This design was run with modified .lib files in place of the original ASAP7 PDK's. Gate delays, capacitances and power were changed (see the excerpt below), so these are not the results of the original ASAP7. The PDK's .lef, .gds and wire RC files are unchanged.

### src/rtl/load_store_ctrl_pkg.sv
// -----------------------------------------------------------------------------
// load_store_pkg
// Shared types and helpers for the data-memory load/store sequencer.
//   state_e          : sequencer states
//   SZ_WORD/HALF/BYTE: access size encodings (2'b11 is treated as a word)
//   is_misaligned()  : natural-alignment check for a request
// -----------------------------------------------------------------------------
package load_store_pkg;

  typedef enum logic [2:0] {
    S_IDLE,
    S_RD_WAIT,
    S_CAPTURE,
    S_WRITE,
    S_EXC
  } state_e;

  localparam logic [1:0] SZ_WORD = 2'b00;
  localparam logic [1:0] SZ_HALF = 2'b01;
  localparam logic [1:0] SZ_BYTE = 2'b10;

  // Words (and the 2'b11 alias) need both offset bits clear, halves need
  // bit 0 clear, bytes are always aligned.
  function automatic logic is_misaligned(input logic [1:0] size,
                                         input logic [1:0] offset);
    logic bad;
    case (size)
      SZ_HALF: bad = offset[0];
      SZ_BYTE: bad = 1'b0;
      default: bad = (offset != 2'b00);
    endcase
    return bad;
  endfunction

endpackage

### src/rtl/load_store_ctrl_store_merge.sv
// -----------------------------------------------------------------------------
// store_merge
// Combinational lane merge for sub-word stores (little-endian lanes).
// Ports:
//   old_word in  32  word read back from memory
//   wdata    in  32  store data; low half/byte used for sub-word sizes
//   size     in  2   access size (SZ_WORD / SZ_HALF / SZ_BYTE, 11 = word)
//   offset   in  2   byte offset addr[1:0]
//   new_word out 32  word to write back
// -----------------------------------------------------------------------------
module store_merge
  import load_store_pkg::*;
(
  input  logic [31:0] old_word,
  input  logic [31:0] wdata,
  input  logic [1:0]  size,
  input  logic [1:0]  offset,
  output logic [31:0] new_word
);

  // NOTE: every output of a combinational block gets a default before the
  // case, otherwise an uncovered branch infers a latch.
  always_comb begin
    new_word = old_word;
    case (size)
      SZ_HALF: begin
        if (offset[1]) new_word[31:16] = wdata[15:0];
        else           new_word[15:0]  = wdata[15:0];
      end
      SZ_BYTE: new_word[{offset, 3'b000} +: 8] = wdata[7:0];
      default: new_word = wdata;
    endcase
  end

endmodule

### src/rtl/load_store_ctrl.sv
// -----------------------------------------------------------------------------
// load_store_ctrl
// Multi-cycle sequencer for lw/lh/lb and sw/sh/sb. Issues a word-aligned
// address, waits MEM_LATENCY cycles, then captures load data into the MDR or
// writes (read-modify-write for sub-word stores) back to memory.
//
// Optional feature: define LOAD_SIGN_EXT_EN to add the load_signed input; a
// signed half/byte load is then sign-extended here and load_ctrl forced to 00.
//
// Ports:
//   clk         in  1   system clock
//   reset       in  1   synchronous, active-low reset
//   start       in  1   request pulse, accepted only in IDLE
//   is_store    in  1   1 = store, 0 = load
//   size        in  2   00 word, 01 half, 10 byte, 11 word
//   addr        in  32  byte address
//   wdata       in  32  store data
//   load_signed in  1   (LOAD_SIGN_EXT_EN only) signed sub-word load
//   mem_rdata   in  32  data memory read word
//   mem_addr    out 32  word-aligned address
//   mem_wdata   out 32  data to memory (valid while mem_wr)
//   mem_wr      out 1   memory write strobe
//   mdr_data    out 32  lane-shifted read word (valid while mdr_we)
//   mdr_we      out 1   MDR load enable
//   load_ctrl   out 2   size control to load-extension unit (held)
//   busy        out 1   not IDLE
//   done        out 1   completion pulse
//   misaligned  out 1   alignment-exception pulse
// -----------------------------------------------------------------------------
module load_store_ctrl
  import load_store_pkg::*;
#(
  parameter int MEM_LATENCY = 1
) (
  input  logic        clk,
  input  logic        reset,
  input  logic        start,
  input  logic        is_store,
  input  logic [1:0]  size,
  input  logic [31:0] addr,
  input  logic [31:0] wdata,
`ifdef LOAD_SIGN_EXT_EN
  input  logic        load_signed,
`endif
  input  logic [31:0] mem_rdata,
  output logic [31:0] mem_addr,
  output logic [31:0] mem_wdata,
  output logic        mem_wr,
  output logic [31:0] mdr_data,
  output logic        mdr_we,
  output logic [1:0]  load_ctrl,
  output logic        busy,
  output logic        done,
  output logic        misaligned
);

  // Wide enough to hold MEM_LATENCY-1.
  localparam int CW = (MEM_LATENCY > 1) ? $clog2(MEM_LATENCY) : 1;
  localparam logic [CW-1:0] CNT_INIT = CW'(MEM_LATENCY - 1);

  state_e        state_q, state_d;
  logic [31:0]   addr_q, wdata_q, hold_q, merged, shifted;
  logic [1:0]    size_q, load_ctrl_q, cap_ctrl, size_norm;
  logic          store_q;
  logic [CW-1:0] cnt_q;
`ifdef LOAD_SIGN_EXT_EN
  logic          signed_q;
`endif

  assign size_norm = (size == 2'b11) ? SZ_WORD : size;
  assign mem_addr  = {addr_q[31:2], 2'b00};

  store_merge u_store_merge (
    .old_word (hold_q),
    .wdata    (wdata_q),
    .size     (size_q),
    .offset   (addr_q[1:0]),
    .new_word (merged)
  );

  // NOTE: sequential state is written with non-blocking assignments only, so
  // every register samples the pre-edge values regardless of statement order.
  always_ff @(posedge clk) begin
    if (!reset) begin
      state_q     <= S_IDLE;
      addr_q      <= '0;
      wdata_q     <= '0;
      size_q      <= SZ_WORD;
      store_q     <= 1'b0;
      cnt_q       <= '0;
      hold_q      <= '0;
      load_ctrl_q <= 2'b00;
`ifdef LOAD_SIGN_EXT_EN
      signed_q    <= 1'b0;
`endif
    end else begin
      state_q <= state_d;
      if (state_q == S_IDLE && start) begin
        addr_q   <= addr;
        wdata_q  <= wdata;
        size_q   <= size_norm;
        store_q  <= is_store;
`ifdef LOAD_SIGN_EXT_EN
        signed_q <= load_signed;
`endif
      end
      // Counter is loaded on entry to RD_WAIT and counts down to zero there.
      if (state_q != S_RD_WAIT && state_d == S_RD_WAIT)
        cnt_q <= CNT_INIT;
      else if (state_q == S_RD_WAIT && cnt_q != '0)
        cnt_q <= cnt_q - 1'b1;
      // Old word for the read-modify-write merge, taken as RD_WAIT ends.
      if (state_q == S_RD_WAIT && cnt_q == '0)
        hold_q <= mem_rdata;
      if (state_q == S_CAPTURE)
        load_ctrl_q <= cap_ctrl;
    end
  end

  always_comb begin
    state_d    = state_q;
    mem_wdata  = '0;
    mem_wr     = 1'b0;
    mdr_data   = '0;
    mdr_we     = 1'b0;
    load_ctrl  = load_ctrl_q;
    cap_ctrl   = size_q;
    busy       = (state_q != S_IDLE);
    done       = 1'b0;
    misaligned = 1'b0;
    shifted    = mem_rdata >> {addr_q[1:0], 3'b000};

    case (state_q)
      S_IDLE: begin
        if (start) begin
          if (is_misaligned(size_norm, addr[1:0])) state_d = S_EXC;
          else if (!is_store)                      state_d = S_RD_WAIT;
          else if (size_norm == SZ_WORD)           state_d = S_WRITE;
          else                                     state_d = S_RD_WAIT;
        end
      end
      S_RD_WAIT: begin
        if (cnt_q == '0) state_d = store_q ? S_WRITE : S_CAPTURE;
      end
      S_CAPTURE: begin
        mdr_we   = 1'b1;
        done     = 1'b1;
        mdr_data = shifted;
`ifdef LOAD_SIGN_EXT_EN
        // Sign-extend here and tell the extension unit to pass through.
        if (signed_q && size_q == SZ_HALF) begin
          mdr_data = {{16{shifted[15]}}, shifted[15:0]};
          cap_ctrl = SZ_WORD;
        end else if (signed_q && size_q == SZ_BYTE) begin
          mdr_data = {{24{shifted[7]}}, shifted[7:0]};
          cap_ctrl = SZ_WORD;
        end
`endif
        load_ctrl = cap_ctrl;
        state_d   = S_IDLE;
      end
      S_WRITE: begin
        mem_wr    = 1'b1;
        mem_wdata = merged;
        done      = 1'b1;
        state_d   = S_IDLE;
      end
      S_EXC: begin
        misaligned = 1'b1;
        state_d    = S_IDLE;
      end
      default: state_d = S_IDLE;
    endcase
  end

endmodule

### config.mk
export PLATFORM = asap7
export DESIGN_NAME = load_store_ctrl
export DESIGN_NICKNAME = d
export VERILOG_FILES = /design/src/rtl/load_store_ctrl_pkg.sv /design/src/rtl/load_store_ctrl_store_merge.sv /design/src/rtl/load_store_ctrl.sv
export SDC_FILE = /design/constraint.sdc
export NUM_CORES = 1
export LEC_CHECK = 0
export BUFFER_PORTS_ARGS = -buffer_cell BUFx2_ASAP7_75t_R
export CORE_MARGIN = 1
export CORE_UTILIZATION = 40
export CORNER = TC
export DETAILED_ROUTE_END_ITERATION = 10
export PLACE_DENSITY = 0.67
export SYNTH_ARGS = -nofsm -noshare
export SYNTH_HDL_FRONTEND = slang
export SYNTH_SLANG_ARGS = --single-unit
export TC_NLDM_LIB_FILES = /design/modified/asap7sc7p5t_AO_RVT_TT_nldm_211120.lib /design/modified/asap7sc7p5t_INVBUF_RVT_TT_nldm_220122.lib /design/modified/asap7sc7p5t_OA_RVT_TT_nldm_211120.lib /design/modified/asap7sc7p5t_SIMPLE_RVT_TT_nldm_211120.lib /design/modified/asap7sc7p5t_SEQ_RVT_TT_nldm_220123.lib
### constraint.sdc
# times in ps, capacitances in fF
create_clock -name clk -period 240 [get_ports clk]
set_input_delay 24 -clock clk [delete_from_list [all_inputs] [get_ports clk]]
set_output_delay 24 -clock clk [all_outputs]
set_load 5 [all_outputs]
### asap7_excerpts/config.mk
# From asap7/config.mk (excerpt)
# A value set with ?= is a default, which the design's own settings replace.
export DONT_USE_CELLS          = *x1p*_ASAP7* *xp*_ASAP7*
export DONT_USE_CELLS          += SDF* ICG*
export PLACE_DENSITY ?= 0.60
export MIN_ROUTING_LAYER       ?= M2
export MIN_CLK_ROUTING_LAYER   ?= M4
export MAX_ROUTING_LAYER       ?= M7
### asap7_excerpts/tech.lef
# From asap7/lef/asap7_tech_1x_201209.lef (excerpt)
LAYER M1
  TYPE ROUTING ;
  DIRECTION VERTICAL ;
  PITCH 0.036 ;
  WIDTH 0.018 ;
END M1
LAYER M2
  TYPE ROUTING ;
  DIRECTION HORIZONTAL ;
  WIDTH 0.018 ;
  PITCH 0.045 0.036 ;
END M2
LAYER M3
  TYPE ROUTING ;
  DIRECTION VERTICAL ;
  PITCH 0.036 ;
  WIDTH 0.018 ;
END M3
LAYER M4
  TYPE ROUTING ;
  DIRECTION HORIZONTAL ;
  PITCH 0.048 ;
  WIDTH 0.024 ;
END M4
LAYER M5
  TYPE ROUTING ;
  DIRECTION VERTICAL ;
  PITCH 0.048 ;
  WIDTH 0.024 ;
END M5
LAYER M6
  TYPE ROUTING ;
  DIRECTION HORIZONTAL ;
  PITCH 0.064 ;
  WIDTH 0.032 ;
END M6
LAYER M7
  TYPE ROUTING ;
  DIRECTION VERTICAL ;
  PITCH 0.064 ;
  WIDTH 0.032 ;
  TYPE ROUTING ;
  DIRECTION VERTICAL ;
END M7
# From asap7/lef/asap7sc7p5t_28_R_1x_220121a.lef (excerpt)
SITE asap7sc7p5t
  CLASS CORE ;
  SIZE 0.054 BY 0.270 ;
END asap7sc7p5t
### asap7_excerpts/setRC.tcl
# From asap7/setRC.tcl (excerpt)
# kohm/um and fF/um, for estimates until the routed wires are extracted.
set_layer_rc -layer M2 -resistance 4.62311E-02 -capacitance 1.84542E-01
set_layer_rc -layer M3 -resistance 3.63251E-02 -capacitance 1.53955E-01
set_layer_rc -layer M4 -resistance 2.03083E-02 -capacitance 1.89434E-01
set_layer_rc -layer M5 -resistance 1.93005E-02 -capacitance 1.71593E-01
set_layer_rc -layer M6 -resistance 1.18619E-02 -capacitance 1.76146E-01
set_layer_rc -layer M7 -resistance 1.25311E-02 -capacitance 1.47030E-01
set_wire_rc -signal -resistance 3.23151E-02 -capacitance 1.73323E-01
set_wire_rc -clock -resistance 5.13971E-02 -capacitance 1.44549E-01
### asap7_excerpts/modified/cells.lib
/* modified .lib: these are not the original PDK's values */
/* An excerpt, not the whole library; the values are the modified ones that the flow read. Cells:
   for some kinds of gate, the type with the most instances after synthesis (run 1). It also covers
   part of the worst setup path after synthesis (run 1). Delay tables are given for some arcs of
   that path, cut to the rows and columns near its slews and loads. Of an arc's conditions, only
   those that set its delay on the path are kept. Further tables are examples, with their first few
   index points only. Units and nominal conditions, the same in each file, are given once.
   Everything else is left out. */
/* /design/modified/asap7sc7p5t_AO_RVT_TT_nldm_211120.lib (modified) */
library (asap7sc7p5t_AO_RVT_TT_nldm_211120) {
  delay_model : table_lookup;
  capacitive_load_unit (1,ff);
  leakage_power_unit : "1pW";
  time_unit : "1ps";
  voltage_unit : "1V";
  nom_voltage : 0.7;
  lu_table_template (delay_template_7x7_x1) {
    variable_1 : input_net_transition;
    variable_2 : total_output_net_capacitance;
  }
  cell (AO21x1_ASAP7_75t_R) {
    area : 0.08748;
    leakage_power () {
      value : 103.133;
    }
    pin (Y) {
      direction : output;
      function : "(A1 * A2) + (B)";
      max_capacitance : 46.08;
      timing () {
        related_pin : "A1";
        timing_sense : positive_unate;
        timing_type : combinational;
        cell_rise (delay_template_7x7_x1) {
          index_1 ("5, 10, 20");
          index_2 ("0.72, 1.44");
          values ( \
            "15.6505, 18.7223", \
            "16.6904, 19.7607", \
            "18.6007, 21.6742" \
          );
        }
      }
    }
    pin (A1) {
      direction : input;
      capacitance : 0.550465;
      rise_capacitance : 0.550465;
      fall_capacitance : 0.542004;
    }
    pin (A2) {
      direction : input;
      capacitance : 0.56432;
      rise_capacitance : 0.56432;
      fall_capacitance : 0.563914;
    }
    pin (B) {
      direction : input;
      capacitance : 0.56503;
      rise_capacitance : 0.558865;
      fall_capacitance : 0.56503;
    }
  }
}
/* /design/modified/asap7sc7p5t_INVBUF_RVT_TT_nldm_220122.lib (modified) */
library (asap7sc7p5t_INVBUF_RVT_TT_nldm_211120) {
  lu_table_template (delay_template_7x7_x1) {
    variable_1 : input_net_transition;
    variable_2 : total_output_net_capacitance;
  }
  power_lut_template (power_template_7x7_x1) {
    variable_1 : input_transition_time;
    variable_2 : total_output_net_capacitance;
  }
  cell (BUFx2_ASAP7_75t_R) {
    area : 0.0729;
    leakage_power () {
      value : 68.213;
    }
    pin (Y) {
      direction : output;
      function : "A";
      max_capacitance : 92.16;
      timing () {
        related_pin : "A";
        timing_sense : positive_unate;
        timing_type : combinational;
        cell_fall (delay_template_7x7_x1) {
          index_1 ("5, 10");
          index_2 ("2.88, 5.76, 11.52, 23.04");
          values ( \
            "13.9865, 17.4073, 23.6982, 35.9409", \
            "15.0961, 18.5173, 24.8084, 37.0736" \
          );
        }
      }
      internal_power () {
        related_pin : "A";
        rise_power (power_template_7x7_x1) {
          index_1 ("5, 10");
          index_2 ("1.44, 2.88");
          values ( \
            "0.126869, 0.132936", \
            "0.124208, 0.129771" \
          );
        }
      }
    }
    pin (A) {
      direction : input;
      capacitance : 0.454137;
      rise_capacitance : 0.454137;
      fall_capacitance : 0.454095;
    }
  }
  cell (BUFx6f_ASAP7_75t_R) {
    area : 0.1458;
    pin (Y) {
      direction : output;
      function : "A";
      max_capacitance : 184.32;
      timing () {
        related_pin : "A";
        timing_sense : positive_unate;
        timing_type : combinational;
        cell_fall (delay_template_7x7_x1) {
          index_1 ("10, 20, 40");
          index_2 ("2.88, 5.76, 11.52, 23.04");
          values ( \
            "11.4958, 12.9585, 15.4073, 19.7763", \
            "13.8193, 15.2613, 17.7104, 22.0689", \
            "17.7279, 19.2415, 21.7756, 26.17" \
          );
        }
      }
    }
    pin (A) {
      direction : input;
      capacitance : 1.02244;
      rise_capacitance : 1.02144;
      fall_capacitance : 1.02244;
    }
  }
  cell (INVx1_ASAP7_75t_R) {
    area : 0.04374;
    leakage_power () {
      value : 23.533;
    }
    pin (Y) {
      direction : output;
      function : "!A";
      max_capacitance : 46.08;
      timing () {
        related_pin : "A";
        timing_sense : negative_unate;
        timing_type : combinational;
        cell_fall (delay_template_7x7_x1) {
          index_1 ("20, 40, 80");
          index_2 ("1.44, 2.88, 5.76");
          values ( \
            "15.113, 20.7939, 31.2976", \
            "20.1395, 27.779, 39.6054", \
            "26.8012, 37.5122, 53.271" \
          );
        }
      }
    }
    pin (A) {
      direction : input;
      capacitance : 0.564134;
      rise_capacitance : 0.564134;
      fall_capacitance : 0.563879;
    }
  }
}
/* /design/modified/asap7sc7p5t_OA_RVT_TT_nldm_211120.lib (modified) */
library (asap7sc7p5t_OA_RVT_TT_nldm_211120) {
  lu_table_template (delay_template_7x7_x1) {
    variable_1 : input_net_transition;
    variable_2 : total_output_net_capacitance;
  }
  power_lut_template (power_template_7x7_x1) {
    variable_1 : input_transition_time;
    variable_2 : total_output_net_capacitance;
  }
  cell (OA211x2_ASAP7_75t_R) {
    area : 0.11664;
    leakage_power () {
      value : 74.4696;
    }
    pin (Y) {
      direction : output;
      function : "(A1 * B * C) + (A2 * B * C)";
      max_capacitance : 92.16;
      timing () {
        related_pin : "B";
        timing_sense : positive_unate;
        timing_type : combinational;
        when : "(A1 * !A2 * C)";
        cell_rise (delay_template_7x7_x1) {
          index_1 ("10, 20, 40");
          index_2 ("1.44, 2.88, 5.76");
          values ( \
            "33.2283, 38.1159, 46.2843", \
            "36.0507, 40.9359, 49.0963", \
            "41.6247, 46.4199, 54.6268" \
          );
        }
      }
      internal_power () {
        related_pin : "C";
        when : "(!A1 * A2 * B)";
        rise_power (power_template_7x7_x1) {
          index_1 ("5, 10, 20");
          index_2 ("1.44, 2.88, 5.76");
          values ( \
            "0.135014, 0.139449, 0.145115", \
            "0.1336, 0.138134, 0.14419", \
            "0.132592, 0.136779, 0.142471" \
          );
        }
      }
    }
    pin (A1) {
      direction : input;
      capacitance : 0.575949;
      rise_capacitance : 0.570085;
      fall_capacitance : 0.575949;
    }
    pin (A2) {
      direction : input;
      capacitance : 0.609951;
      rise_capacitance : 0.609648;
      fall_capacitance : 0.609951;
    }
    pin (B) {
      direction : input;
      capacitance : 0.464698;
      rise_capacitance : 0.464698;
      fall_capacitance : 0.457308;
    }
    pin (C) {
      direction : input;
      capacitance : 0.477256;
      rise_capacitance : 0.477256;
      fall_capacitance : 0.46711;
    }
  }
}
/* /design/modified/asap7sc7p5t_SIMPLE_RVT_TT_nldm_211120.lib (modified) */
library (asap7sc7p5t_SIMPLE_RVT_TT_nldm_211120) {
  lu_table_template (delay_template_7x7_x1) {
    variable_1 : input_net_transition;
    variable_2 : total_output_net_capacitance;
  }
  cell (AND2x2_ASAP7_75t_R) {
    area : 0.08748;
    leakage_power () {
      value : 142.297;
    }
    pin (Y) {
      direction : output;
      function : "(A * B)";
      max_capacitance : 92.16;
      timing () {
        related_pin : "A";
        timing_sense : positive_unate;
        timing_type : combinational;
        cell_rise (delay_template_7x7_x1) {
          index_1 ("5, 10, 20");
          index_2 ("1.44, 2.88, 5.76");
          values ( \
            "22.9573, 27.1906, 34.5455", \
            "24.3883, 28.6088, 35.9921", \
            "27.1157, 31.329, 38.6934" \
          );
        }
      }
    }
    pin (A) {
      direction : input;
      capacitance : 0.507492;
      rise_capacitance : 0.507492;
      fall_capacitance : 0.493608;
    }
    pin (B) {
      direction : input;
      capacitance : 0.552638;
      rise_capacitance : 0.552326;
      fall_capacitance : 0.552638;
    }
  }
  cell (NAND2x1_ASAP7_75t_R) {
    area : 0.08748;
    leakage_power () {
      value : 72.076;
    }
    pin (Y) {
      direction : output;
      function : "(!A) + (!B)";
      max_capacitance : 46.08;
      timing () {
        related_pin : "B";
        timing_sense : negative_unate;
        timing_type : combinational;
        cell_rise (delay_template_7x7_x1) {
          index_1 ("10, 20");
          index_2 ("0.72, 1.44, 2.88");
          values ( \
            "7.31664, 9.48139, 13.7105", \
            "9.58205, 12.0815, 16.3091" \
          );
        }
      }
    }
    pin (A) {
      direction : input;
      capacitance : 0.772343;
      rise_capacitance : 0.772343;
      fall_capacitance : 0.744097;
    }
    pin (B) {
      direction : input;
      capacitance : 0.772458;
      rise_capacitance : 0.771298;
      fall_capacitance : 0.772458;
    }
  }
  cell (NOR2x1_ASAP7_75t_R) {
    area : 0.08748;
    leakage_power () {
      value : 64.009;
    }
    pin (Y) {
      direction : output;
      function : "(!A * !B)";
      max_capacitance : 46.08;
      timing () {
        related_pin : "A";
        timing_sense : negative_unate;
        timing_type : combinational;
        cell_rise (delay_template_7x7_x1) {
          index_1 ("5, 10, 20");
          index_2 ("0.72, 1.44");
          values ( \
            "6.36236, 8.28569", \
            "7.39311, 9.33163", \
            "9.02966, 11.1867" \
          );
        }
      }
    }
    pin (A) {
      direction : input;
      capacitance : 0.841142;
      rise_capacitance : 0.809544;
      fall_capacitance : 0.841142;
    }
    pin (B) {
      direction : input;
      capacitance : 0.854431;
      rise_capacitance : 0.854431;
      fall_capacitance : 0.852356;
    }
  }
  cell (OR2x2_ASAP7_75t_R) {
    area : 0.08748;
    leakage_power () {
      value : 72.0893;
    }
    pin (Y) {
      direction : output;
      function : "(A) + (B)";
      max_capacitance : 92.16;
    }
    pin (A) {
      direction : input;
      capacitance : 0.562456;
      rise_capacitance : 0.549958;
      fall_capacitance : 0.562456;
    }
    pin (B) {
      direction : input;
      capacitance : 0.578048;
      rise_capacitance : 0.578048;
      fall_capacitance : 0.57671;
    }
  }
  cell (OR4x1_ASAP7_75t_R) {
    area : 0.10206;
    pin (Y) {
      direction : output;
      function : "(A) + (B) + (C) + (D)";
      max_capacitance : 46.08;
      timing () {
        related_pin : "B";
        timing_sense : positive_unate;
        timing_type : combinational;
        cell_fall (delay_template_7x7_x1) {
          index_1 ("20, 40");
          index_2 ("1.44, 2.88, 5.76");
          values ( \
            "44.5165, 51.5725, 63.391", \
            "49.4673, 56.5666, 68.3719" \
          );
        }
      }
    }
    pin (A) {
      direction : input;
      capacitance : 0.661754;
      rise_capacitance : 0.661754;
      fall_capacitance : 0.657673;
    }
    pin (B) {
      direction : input;
      capacitance : 0.612559;
      rise_capacitance : 0.600592;
      fall_capacitance : 0.612559;
    }
    pin (C) {
      direction : input;
      capacitance : 0.608032;
      rise_capacitance : 0.596102;
      fall_capacitance : 0.608032;
    }
    pin (D) {
      direction : input;
      capacitance : 0.629628;
      rise_capacitance : 0.615819;
      fall_capacitance : 0.629628;
    }
  }
  cell (TIELOx1_ASAP7_75t_R) {
    area : 0.04374;
    leakage_power () {
      value : 1.09269;
    }
    pin (L) {
      direction : output;
      function : "0";
    }
  }
  cell (XNOR2x2_ASAP7_75t_R) {
    area : 0.16038;
    leakage_power () {
      value : 191.595;
    }
    pin (Y) {
      direction : output;
      function : "(A * B) + (!A * !B)";
      max_capacitance : 92.16;
      timing () {
        related_pin : "A";
        timing_sense : positive_unate;
        timing_type : combinational;
        when : "B";
        cell_rise (delay_template_7x7_x1) {
          index_1 ("5, 10");
          index_2 ("1.44, 2.88, 5.76");
          values ( \
            "18.769, 21.9366, 27.3763", \
            "19.7586, 22.9258, 28.3665" \
          );
        }
      }
    }
    pin (A) {
      direction : input;
      capacitance : 1.04074;
      rise_capacitance : 1.03618;
      fall_capacitance : 1.04074;
    }
    pin (B) {
      direction : input;
      capacitance : 1.00617;
      rise_capacitance : 1.00617;
      fall_capacitance : 0.894274;
    }
  }
}
/* /design/modified/asap7sc7p5t_SEQ_RVT_TT_nldm_220123.lib (modified) */
library (asap7sc7p5t_SEQ_RVT_TT_nldm_220123) {
  lu_table_template (delay_template_7x7) {
    variable_1 : input_net_transition;
    variable_2 : total_output_net_capacitance;
  }
  power_lut_template (passive_power_template_7x1) {
    variable_1 : input_transition_time;
  }
  cell (DFFHQNx1_ASAP7_75t_R) {
    area : 0.2916;
    leakage_power () {
      value : 158.519;
    }
    pin (QN) {
      direction : output;
      function : "IQN";
      max_capacitance : 46.08;
      timing () {
        related_pin : "CLK";
        timing_sense : non_unate;
        timing_type : rising_edge;
        cell_rise (delay_template_7x7) {
          index_1 ("5, 10");
          index_2 ("2.88, 5.76");
          values ( \
            "69.2461, 84.6829", \
            "71.2562, 86.691" \
          );
        }
      }
    }
    pin (CLK) {
      direction : input;
      capacitance : 0.408273;
      rise_capacitance : 0.408042;
      fall_capacitance : 0.408273;
      internal_power () {
        when : "(!D * !QN)";
        fall_power (passive_power_template_7x1) {
          index_1 ("5, 10, 20");
          values ( \
            "0.453331, 0.45062, 0.44596" \
          );
        }
      }
    }
    pin (D) {
      direction : input;
      capacitance : 0.480587;
      rise_capacitance : 0.480587;
      fall_capacitance : 0.477907;
    }
    ff (IQN,IQNN) {
      clocked_on : "CLK";
      next_state : "!D";
    }
  }
}
Results with the modified .lib:
The excerpt's cells in the synthesized netlist (run 1) --
Cells by type:
- OA211x2 | count 140, area 16.330 um^2
- DFFHQNx1 | count 105, area 30.618 um^2
- INVx1 | count 103, area 4.505 um^2
- BUFx2 | count 80, area 5.832 um^2
- NAND2x1 | count 65, area 5.686 um^2
- OR2x2 | count 58, area 5.074 um^2
- AO21x1 | count 57, area 4.986 um^2
- AND2x2 | count 54, area 4.724 um^2
- NOR2x1 | count 3, area 0.262 um^2
- BUFx6f | count 2, area 0.292 um^2
- XNOR2x2 | count 1, area 0.160 um^2
- OR4x1 | count 1, area 0.102 um^2
- TIELOx1 | count 1, area 0.044 um^2
- types not in the excerpt (20) | count 111, area 12.174 um^2
- total | count 781, area 90.790 um^2

Worst setup path after synthesis (run 1), arc by arc --
No wires, ideal clock.
Start of the path: kind register to register, launch clock arrival 0.0 ps
Arc by arc:
- DFFHQNx1 | pins CLK -> QN, edges rise -> rise, slew at the input 0.0 ps, fanout 6, load capacitance 4.65 fF, arc delay 76.7 ps, output arrival 76.7 ps
- INVx1 | pins A -> Y, edges rise -> fall, slew at the input 59.9 ps, fanout 3, load capacitance 1.89 fF, arc delay 26.3 ps, output arrival 103.0 ps
- OR4x1 | pins B -> Y, edges fall -> fall, slew at the input 29.5 ps, fanout 4, load capacitance 2.75 fF, arc delay 53.3 ps, output arrival 156.4 ps
- BUFx6f | pins A -> Y, edges fall -> fall, slew at the input 29.9 ps, fanout 10, load capacitance 5.87 fF, arc delay 17.3 ps, output arrival 173.6 ps
- BUFx2 | pins A -> Y, edges fall -> fall, slew at the input 7.8 ps, fanout 10, load capacitance 6.75 fF, arc delay 19.1 ps, output arrival 192.7 ps
- NAND2x1 | pins B -> Y, edges fall -> rise, slew at the input 17.5 ps, fanout 1, load capacitance 0.46 fF, arc delay 8.1 ps, output arrival 200.9 ps
- OA211x2 | pins B -> Y, edges rise -> rise, slew at the input 12.3 ps, fanout 1, load capacitance 0.48 fF, arc delay 30.6 ps, output arrival 231.5 ps
At the end point: arrival 231.5 ps, data required time 216.4 ps, setup slack -15.1 ps

Results with the modified .lib:
==> results of run 1 <==
## what timing repair did
| item | CTS | global route |
|---|---|---|
| setup buffers | 21 | 18 |
| hold buffers | 0 | 0 |
| pin swaps | 46 | 56 |
| endpoints found under the setup margin | 65 | 70 |
| gates cloned | 5 | 2 |
| resized for setup | 172 | 59 |
## layout by cell type (no fill, tap or decap), drive strengths merged
cell / count
XNOR2: 1
AND2: 56
OAI21: 5
AOI21: 2
CKINVDC: 1
NAND2: 66
BUF: 323
TIELO: 2
OA21: 36
DFFHQN: 105
AO32: 8
AO21: 57
OR4: 1
OAI22: 12
AO22: 8
OR3: 3
INV: 111
AND4: 3
AND3: 15
XOR2: 1
OA22: 1
NOR2: 3
OR2: 58
OA211: 140
## state kept, by name, indices dropped and copies added (netlist names)
signal	cells
addr_q	32
hold_q	32
wdata_q	32
state_q	3
cap_ctrl	2
load_ctrl_q	2
cnt_q	1
store_q	1
## power by group
part           switching, mW  internal [mW]
Sequential            0.0232          0.459
Clock                  0.168         0.0666
Combinational          0.255          0.206
## stage by stage
| stage | cell area [µm²] | setup slack, ps | power [mW] | TNS (ps) | instances |
|---|---|---|---|---|---|
| floorplan | 91.66 | -7.859 | 0.8094 | -147.1 | 782 |
| global placement | 109.5 | -4.430 | 0.9003 | -53.82 | 1071 |
| detailed placement | 109.5 | -5.523 | 0.9006 | -79.58 | 1071 |
| CTS | 120.5 | -47.13 | 1.160 | -2558 | 1113 |
| global route | 124.1 | -58.70 | 1.215 | -3326 | 1128 |
| finish | 124.1 | -48.96 | 1.177 | -2616 | 1128 |
## area by class of cell
type	instances	share of cell area, %
Tap cell	110	2.586
Timing Repair Buffer	313	26.34
Tie cell	2	0.07051
Inverter	106	3.867
Sequential cell	105	24.70
Multi-Input combinational cell	476	40.98
Clock buffer	10	0.8344
Clock inverter	6	0.6229
## worst min-delay path by stage
stage               startpoint                       end  depth (start not counted)  slack [ps]
finish               wdata[23]  wdata_q[23]$_SDFFE_PN0P_                          2          10
floorplan              size[0]     state_q[0]$_SDFF_PN0_                          2          44
detailed placement   wdata[21]  wdata_q[21]$_SDFFE_PN0P_                          2          58
global placement     wdata[21]  wdata_q[21]$_SDFFE_PN0P_                          2          58
CTS                  wdata[17]  wdata_q[17]$_SDFFE_PN0P_                          2           8
global route          is_store      store_q$_SDFFE_PN0P_                          2           5
## cell families after synthesis
family	count (synthesis)	synth area share, %
flip-flops	105	33.72
buffers and inverters	200	13.15
other	1	0.04818
AND/OR/NAND/NOR	204	20.03
AO/OA/AOI/OAI	269	32.70
XOR/XNOR	2	0.3533
## layer usage
layer / vias up / part of all wire [%] / wire length (µm) / track usage (%)
M5: 2 / 8.1 / 208 / 5.257
M4: 156 / 12 / 308 / 3.411
M7: - / 0 / 0 / 0
M6: 2 / 0 / 0 / 0
M2: 4113 / 35 / 906 / 23.60
M3: 552 / 45 / 1155 / 18.99
M1: 3080 / - / - / -
==> impl_results.md, run 1 <==
- Final Cycle Share: 120.4%
- Critical path's most frequent cell: BUFx6f
- Area growth, synth to finish: 36.65%
- Final nets: roughly 1,100
- Fin. max-slew vios: 0
- Multi-input logic area: between 50 and 60 µm²
- Worst path slowest cell: DFFHQNx1
- Clock Tree Buf Depth: 2
- Max_cap viols: 0
- Max frequency: 3461 MHz
- Top-area cell type share of the netlist area: between 30% and 40%
- Failing checks: setup timing
- H-tree lvl count: 3
- WP buf/inv: 3
- Setup violators final: 72
- Synth Flop Type: DFFHQNx1
- Hpwl dp: 1.911 mm
- Worst setup SP type: flop
- Number of cells on the critical path: 6
- Cells after Synth: 781
- Fillers: 1,190
- CP Capture Point: mem_wdata[6]
- Port Buffer Count: 202
- Area leader, netlist: DFFHQNx1
- Synth top area cells: DFFHQNx1 (34%), OA211x2 (18%), BUFx2 (6.4%)
- Register area: 30.65 µm²
- Worst hold slack: 9.731 ps
- CP delay by family, top: flip-flops
- DR WL/cell: between 2 and 2.5 µm
- Worst-path fanout max: 9
- RSZ-0062 raised after global routing: yes
- Cells on worst reg2reg path: 7
- # rows: 55
- Antenna Cells: 0
- Status: complete, but fails checks
- Initial drt markers: 199
- Final Skew: 4.329 ps
- Worst-skew pair later-pin latency: 43 ps
- Flop2flop setup slack: -3 ps
- Die area: 291.2 µm²
- Critical Path, Cell by Cell: BUFx3 -> OR3x2 -> BUFx6f -> AO21x1 -> OA211x2 -> BUFx6f
- Clk Tree Root Cell: BUFx4
- Via count: 7,905
- Static leakage: 84.25 nW
- Ports: 205
- Fin util: 55.65%
- RD Place Congestion: 0.5795
- Power density cells: about 9500 nW/µm²
- Post-layout min period: 289.0 ps
- Max VDD drop: 3.108 mV
- Clk sinks: ~110
- Die height: 17.07 µm
- Post-route setup slack: -48.96 ps
- CTS tree: done
- Worst slew margin: 81.75%
- Critical Path AT: 265 ps
- Req. time, crit path: approximately 220 ps
- Least-Margin Pin Slew: 58.41 ps
- Reg2reg start: state_q[1]$_SDFF_PN0_
- Starting density of the core: between 40% and 50%
- Synth cell types: 33
- Share of cells above drive strength 1: 63.95%
- Hold WC Path Type: in2reg
- Vias per cell: between 7 and 8
- Synth Warn #: 1
- Drt first pass iters: 4
- Most numerous cell in the Yosys netlist: OA211x2
- Routed wire length: about 2.6 mm
- Seq/Total Area, Yosys: between 30% and 40%
- Tot GR Track Use: 10.38%
- DRT antenna net count: 0
- Post-Syn Area: ~91 µm²
- R2R Path End: wdata_q[6]$_SDFFE_PN0P_
- Die width: 17.07 µm
- # DRC: 0
- Largest net degree at the start of global routing: 63
- Synth cell count leaders: OA211x2 (140), DFFHQNx1 (105), INVx1 (103)
- CTS clk-pin slew, worst paths: a little over 20 ps
- Crit. Startpoint: cap_ctrl[1]$_SDFFE_PN0P_
- CP endpoint kind: output pin
- Final Hold Vio Count: 0
- GR Overflow Total: 0
- Placeable core region: roughly 220 µm²
- Avg Inst Size Synth: 0.1162 µm²
- Vias in the first global route: around 7,400
- First-pass GRT wire length: 3.770 mm
- Seq cells post-synth: around 110
- TritonCTS buffer count: 9
- Peak per-stage delay on the critical path: roughly 70 ps
- Setup CP Type: reg2out
- FFs w/ async S/R, synth: 0%
No activity file was read; power rests on OpenSTA's default activity.
==> run 2, diff against run 1 <==
Settings changed: SYNTH_HIERARCHICAL from default to 1, SYNTH_MINIMUM_KEEP_SIZE from default to 0.
Results with the modified .lib:
==> impl_results.md, run 2 <==
- Crit. Startpoint: cap_ctrl[0]$_SDFFE_PN0P_
- Top-area cell type share of the netlist area: 33.89%
- Avg Inst Size Synth: 0.1157 µm²
- Peak per-stage delay on the critical path: between 60 and 70 ps
- Placed cell area: 109.3 µm²
- Post-route setup slack: -66.47 ps
- Post-layout min period: between 300 and 400 ps
- Hold WC Path Type: in2reg
- Via count: 7,729
- Final Hold Vio Count: 0
- RSZ-0062 raised after global routing: yes
- Min-delay src: is_store
- Most common cell after layout, fill and taps aside: BUFx2
- Clk sinks: approximately 110
- Tot GR Track Use: about a tenth
- Die height: between 15 and 20 µm
- Antenna Cells: 0
- Synth top area cells: DFFHQNx1 (34%), OA211x2 (15%), OR2x2 (8.7%)
- Worst slack, placed: -21.42 ps
- Cells after Synth: 781
- Starting density of the core: 40.67%
- Post-Syn Area: roughly 90 µm²
- Critical path's most frequent cell: BUFx6f
- Least-Margin Pin Slew: 85.25 ps
- Cells on worst reg2reg path: 9
- Req. time, crit path: around 220 ps
- Post-Place Cells: 1,068
- CTS tree: done
- Hpwl dp: around 1.8 mm
- Hold Path Stages: 2
- CP delay by family, top: compound AO/OA/AOI/OAI gates
- Worst slew margin: about three quarters
- Reg2reg start: state_q[1]$_SDFF_PN0_
- Initial drt markers: 140
- Synth cell count leaders: INVx1 (122), OA211x2 (115), DFFHQNx1 (105)
- Seq/Total Area, Yosys: approximately 34%
- Final nets: 1,131
- Clk Tree Root Cell: BUFx4
- Final Skew: between 2 and 3 ps
- Drt first pass iters: 5
- Critical Path, Cell by Cell: INVx1 -> BUFx6f -> BUFx6f -> AND2x4 -> OA21x2 -> AO221x2 -> AND2x4 -> BUFx6f
- Setup CP Type: reg2out
- Synth Flop Type: DFFHQNx1
- Largest regs: addr_q (32), hold_q (32), wdata_q (32)
- Synth cell types: 36
- Largest net degree at the start of global routing: 43
- Max VDD drop: around 4.6 mV
- FFs w/ async S/R, synth: 0%
- # hold bufs at CTS: 0
- # DRC: 0
- WP buf/inv: 4
- RD Place Congestion: around 0.6
- Die width: between 15 and 20 µm
- H-tree lvl count: 3
- Static leakage: around 93 nW
- Vias per cell: 6.756
- Share of cells above drive strength 1: 67.21%
- R2R Path End: hold_q[28]$_SDFFE_PN0P_
- Status: complete, but fails checks
- Worst path slowest cell: DFFHQNx1
- # rows: 55
- Most frequent cells in the layout: BUFx2 (136), INVx1 (119), OA211x2 (115)
- Most numerous cell in the Yosys netlist: INVx1
- Area leader, netlist: DFFHQNx1
- Synth Warn #: 33
- Port Buffer Count: 202
- Die area: 290.0 µm²
- Placeable core region: 222.1 µm²
- Max_cap viols: 0
- Critical Path AT: 282 ps
- Final Cycle Share: 127.7%
- DRT antenna net count: 0
- Setup violators final: between 150 and 200
- GR Overflow Total: 0
- Area growth, synth to finish: 40.40%
- Flop2flop setup slack: -18 ps
- Fin. max-slew vios: 0
- CP endpoint kind: output pin
- CTS clk-pin slew, worst paths: 20 ps
- Worst setup SP type: flop
- Hold EP: store_q$_SDFFE_PN0P_
- Worst-path fanout max: 8
- Post-Layout Inst Area: 126.8 µm²
- Worst-skew pair later-pin latency: 41 ps
- DR WL/cell: 2.200 µm
- TritonCTS buffer count: 9
- Failing checks: setup timing
- Vias in the first global route: slightly below 7,000
- Seq cells post-synth: 105
- Power density cells: 9441 nW/µm²
- First-pass GRT wire length: ~3.6 mm
- Clock Tree Buf Depth: 2
- Final Non-Filler Cells: 1,144
- Max frequency: 3263 MHz
- Ports: 205
- Routed wire length: 2.517 mm
run 2: cell types whose count changed after synthesis, sizes merged, moves of 16 or more:
cell   change
OR2       +32
AND2      +34
OA21      -24
NAND2     -43
OA211     -25
AND3      +16
INV       +20
run 2: timing repair:
item | in CTS | in global routing
setup endpoints to repair | 65 | 147
pin swaps | 92 | 62
gates resized for setup | 217 | 53
setup buffers | 22 | 26
cloned | 5 | 10
run 2: worst max path at each step:
stage	end	slack, ps	cells past startpoint
2_1_floorplan	mem_wdata[0]	-20	8
3_3_place_gp	mem_wdata[7]	-20	9
3_5_place_dp	mem_wdata[20]	-21	9
4_1_cts	mem_wdata[5]	-65	9
5_1_grt	mem_wdata[7]	-77	9
6_report	mem_wdata[20]	-66	8
run 2: report_power, final:
| part | total, mW | leakage (nW) | internal (mW) | switching [mW] |
|---|---|---|---|---|
| Clock | 0.251 | 1.14 | 0.0907 | 0.161 |
| Combinational | 0.475 | 75.9 | 0.221 | 0.254 |
| Sequential | 0.471 | 16.3 | 0.459 | 0.0120 |
run 2: cells by family (layout without fill, tap and decap cells):
logic type                Yosys count  in the layout  share of synthesized area (%)
and+or+nand+nor                   243            244                          24.08
other                               1              2                        0.04842
xor gates and xnor gates            2              2                         0.3712
AOI/OAI and AO/OA                 217            217                          27.15
DFF                               105            105                          33.89
buffers and inverters             213            464                          14.46
run 2: routing by layer:
metal	vias up	GRT usage (%)	routed length [µm]
M1	3050	-	-
M3	546	19.29	1195
M7	-	0	0
M6	0	0	0
M4	120	4.588	304
M2	4013	21.89	913
M5	0	2.696	104
run 2: area by class of cell:
cell class              count  area (µm²)
clock buffers              11       1.429
clock inverters             5      0.6124
fillers                  1169       95.29
inverters                 126       5.788
multi-input cells         463       50.67
flip-flops and latches    105       30.62
well taps                 110       3.208
tie cells                   2     0.08748
repair buffers            322       34.42
run 2: worst register-to-register path: cells and delay by family, from the launching register on:
family / cells / stage delay (ps)
and+or+nand+nor: 2 / 80
buffers and inverters: 6 / 68
AOI/OAI and AO/OA: 1 / 41
DFF: 1 / 63
run 2: metrics by stage:
step	TNS [ps]	utilization, %	total power, mW	hold WS (ps)
after global placement	-565.4	49.20	0.8836	59.34
after CTS	-2746	54.58	1.167	9.671
final	-3425	57.10	1.197	11.61
after detailed placement	-602.6	49.20	0.8845	59.48
after global routing	-4511	57.10	1.236	9.969
after floorplan	-682.7	-	0.8020	44.45
==> run 3, diff against run 2 <==
Settings changed: ABC_AREA from default to 1, PLACE_DENSITY 0.67 to 0.65.
Results with the modified .lib:
==> impl_results.md, run 3 <==
- CTS tree: done
- Worst setup SP type: flop
- Seq/Total Area, Yosys: 25.58%
- Routed wire length: 3.034 mm
- Die area: 372.5 µm²
- Clk sinks: 105
- Synth cell types: 29
- Clock Tree Buf Depth: 2
- Hpwl dp: 2.323 mm
- DRT antenna net count: 0
- Sw frac: 43.81%
- Number of cells on the critical path: 11
- Peak per-stage delay on the critical path: 77 ps
- Power density cells: 8603 nW/µm²
- Net switching power: around 0.62 mW
- TritonCTS buffer count: 9
- Hold Path Stages: 4
- Static leakage: 104.4 nW
- Area growth, synth to finish: 36.40%
- WP buf/inv: 5
- Max_cap viols: 0
- Req. time, crit path: about 220 ps
- Largest family of logic cells by synthesized area: simple AND/OR/NAND/NOR gates
- H-tree lvl count: 3
- Die width: 19.30 µm
- Most numerous cell in the Yosys netlist: INVx1
- Cells after Synth: approximately 1,100
- Fin util: 55.73%
- Tot GR Track Use: 9.930%
- Final Hold Vio Count: 0
- Hold WC Path Type: in2reg
- Most common cell after layout, fill and taps aside: BUFx2
- DR WL/cell: between 1.5 and 2 µm
- Synth Warn #: 33
- Worst-path fanout max: 7
- Setup CP Type: reg2out
- RD Place Congestion: 0.5769
- Clk Tree Root Cell: BUFx4
- Setup violators final: 66
- Xor and xnor area share after synthesis: 0%
- Die height: 19.30 µm
- Multi-input logic area: approximately 75 µm²
- Worst-skew pair later-pin latency: about 42 ps
- Post-synthesis simple-gate area fraction: 33.04%
- Comb power frac: 45.5%
- Register area: 30.63 µm²
- Share of cells above drive strength 1: a little over two fifths
- Drt first pass iters: 3
- Status: complete, but fails checks
- Avg Inst Size Synth: 0.1079 µm²
- Top-area cell type share of the netlist area: 25.58%
- Worst path slowest cell: DFFHQNx2
- Failing checks: setup timing
- Post-route setup slack: -44.07 ps
- Vias per cell: 6.205
- CP endpoint kind: output pin
- Part of the power in registers: between 30% and 40%
- Vias in the first global route: 9,394
- Port Buffer Count: 202
- Final nets: between 1,500 and 2,000
- Antenna Cells: 0
- Compound-cell area share of the yosys netlist: between 20% and 30%
- Largest regs: addr_q (32), hold_q (32), wdata_q (32)
- Most frequent cells in the layout: BUFx2 (264), INVx1 (221), NAND2x1 (161)
- Critical Path, Cell by Cell: INVx3 -> BUFx6f -> NOR2x2 -> BUFx6f -> BUFx3 -> NAND2x1 -> NAND2x1 -> NAND2x1 -> NAND2x2 -> AND3x4 -> BUFx6f
- Fin Setup TNS: -1736 ps
- Initial drt markers: roughly 140
- Synth Flop Type: DFFHQNx1
- CP delay by family, top: flip-flops
- Post-Syn Area: about 120 µm²
- Synth cell count leaders: INVx1 (226), NAND2x1 (162), AOI21x1 (146)
- RSZ-0062 raised after global routing: yes
- GR Overflow Total: 0
- FFs w/ async S/R, synth: 0%
- Fin. max-slew vios: 0
- CTS clk-pin slew, worst paths: around 22 ps
- Final Skew: between 2 and 3 ps
- Worst slew margin: 78.75%
- # rows: 63
- Cells on worst reg2reg path: 6
- Clock share of power: between 10% and 20%
- Seq cells post-synth: 105
- Adder-cell share of the synthesized area: 0%
- Largest net degree at the start of global routing: 42
- Final Cycle Share: 118.4%
- First-pass GRT wire length: 4.674 mm
- Least-Margin Pin Slew: 68.00 ps
- Critical Path AT: 260 ps
- Post-layout min period: 284.1 ps
- Ports: 205
- Placeable core region: 293.0 µm²
- Synth top area cells: DFFHQNx1 (26%), AOI21x1 (14%), NAND2x1 (12%)
- Max VDD drop: 2.826 mV
- Starting density of the core: 40.86%
- Via count: 9,822
- Area leader, netlist: DFFHQNx1
- Fillers: 1,515
- # DRC: 0
- Pint: between 0.7 and 0.8 mW
- Max frequency: 3520 MHz
==> run 3: worst register-to-register path, delay by kind of cell (launching register included) <==
kind / cells / stage delay [ps]
compound gates: 1 / 26
simple gates: 2 / 39
buf+inv: 3 / 80
flops: 1 / 67
==> run 3: logic make-up after synthesis <==
kind of cell,count (synthesis)
flops,105
other cells,1
compound gates,280
buf+inv,341
simple gates,383
==> run 3: what timing repair did <==
| item | in CTS | in global routing |
|---|---|---|
| cloned | 4 | 2 |
| setup endpoints to repair | 66 | 67 |
| pin swaps | 35 | 36 |
| setup buffers | 18 | 6 |
| resized for setup | 176 | 43 |
| endpoints found under the hold margin | 82 | 8 |
| hold buffers | 122 | 8 |
==> run 3: area by class of cell <==
| cell class | count | share of cell area, % |
|---|---|---|
| well taps | 126 | 2.250 |
| clock buffers | 10 | 0.8304 |
| multi-input cells | 663 | 45.97 |
| tie cells | 2 | 0.05357 |
| flip-flops and latches | 105 | 18.76 |
| clock inverters | 6 | 0.7946 |
| inverters | 238 | 6.634 |
| repair buffers | 433 | 24.71 |
==> run 3: final timing paths <==
path                                             start                        to  slack (ps)
worst min register to register  hold_q[0]$_SDFFE_PN0P_    hold_q[0]$_SDFFE_PN0P_          58
worst min-delay path                           size[1]  cap_ctrl[0]$_SDFFE_PN0P_         0.7
worst max-delay path            addr_q[0]$_SDFFE_PN0P_              mem_wdata[5]         -44
worst max register to register   state_q[0]$_SDFF_PN0_   wdata_q[6]$_SDFFE_PN0P_          15
==> run 3: per-layer routing <==
layer  global-route usage [%]  vias to the layer above  wire length (µm)
M7                          0                        -                 0
M6                          0                        0                 0
M5                      2.414                        0               122
M4                      3.799                      128               291
M3                      20.44                      531              1505
M2                      21.62                     5134              1113
M1                          -                     4029                 -
==> run 3: power groups by stage <==
stage | sequential, mW | clock, mW | combinational, mW
after CTS | 0.489 | 0.283 | 0.618
after global routing | 0.491 | 0.296 | 0.671
after detailed placement | 0.505 | 0 | 0.562
final | 0.488 | 0.277 | 0.639
after floorplan | 0.501 | 0 | 0.459
after global placement | 0.504 | 0 | 0.560
==> run 3: stage by stage <==
step | total power, mW | area [µm²] | instances | setup WS (ps) | hold WS, ps
global placement | 1.063 | 140.7 | 1407 | -0.6011 | 38.82
detailed placement | 1.067 | 140.7 | 1407 | -0.7339 | 39.18
CTS | 1.389 | 159.2 | 1567 | -40.65 | 0.003109
floorplan | 0.9607 | 123.4 | 1111 | -5.113 | 27.09
finish | 1.405 | 163.3 | 1583 | -44.07 | 0.7103
global route | 1.458 | 163.3 | 1583 | -52.97 | 0.03440
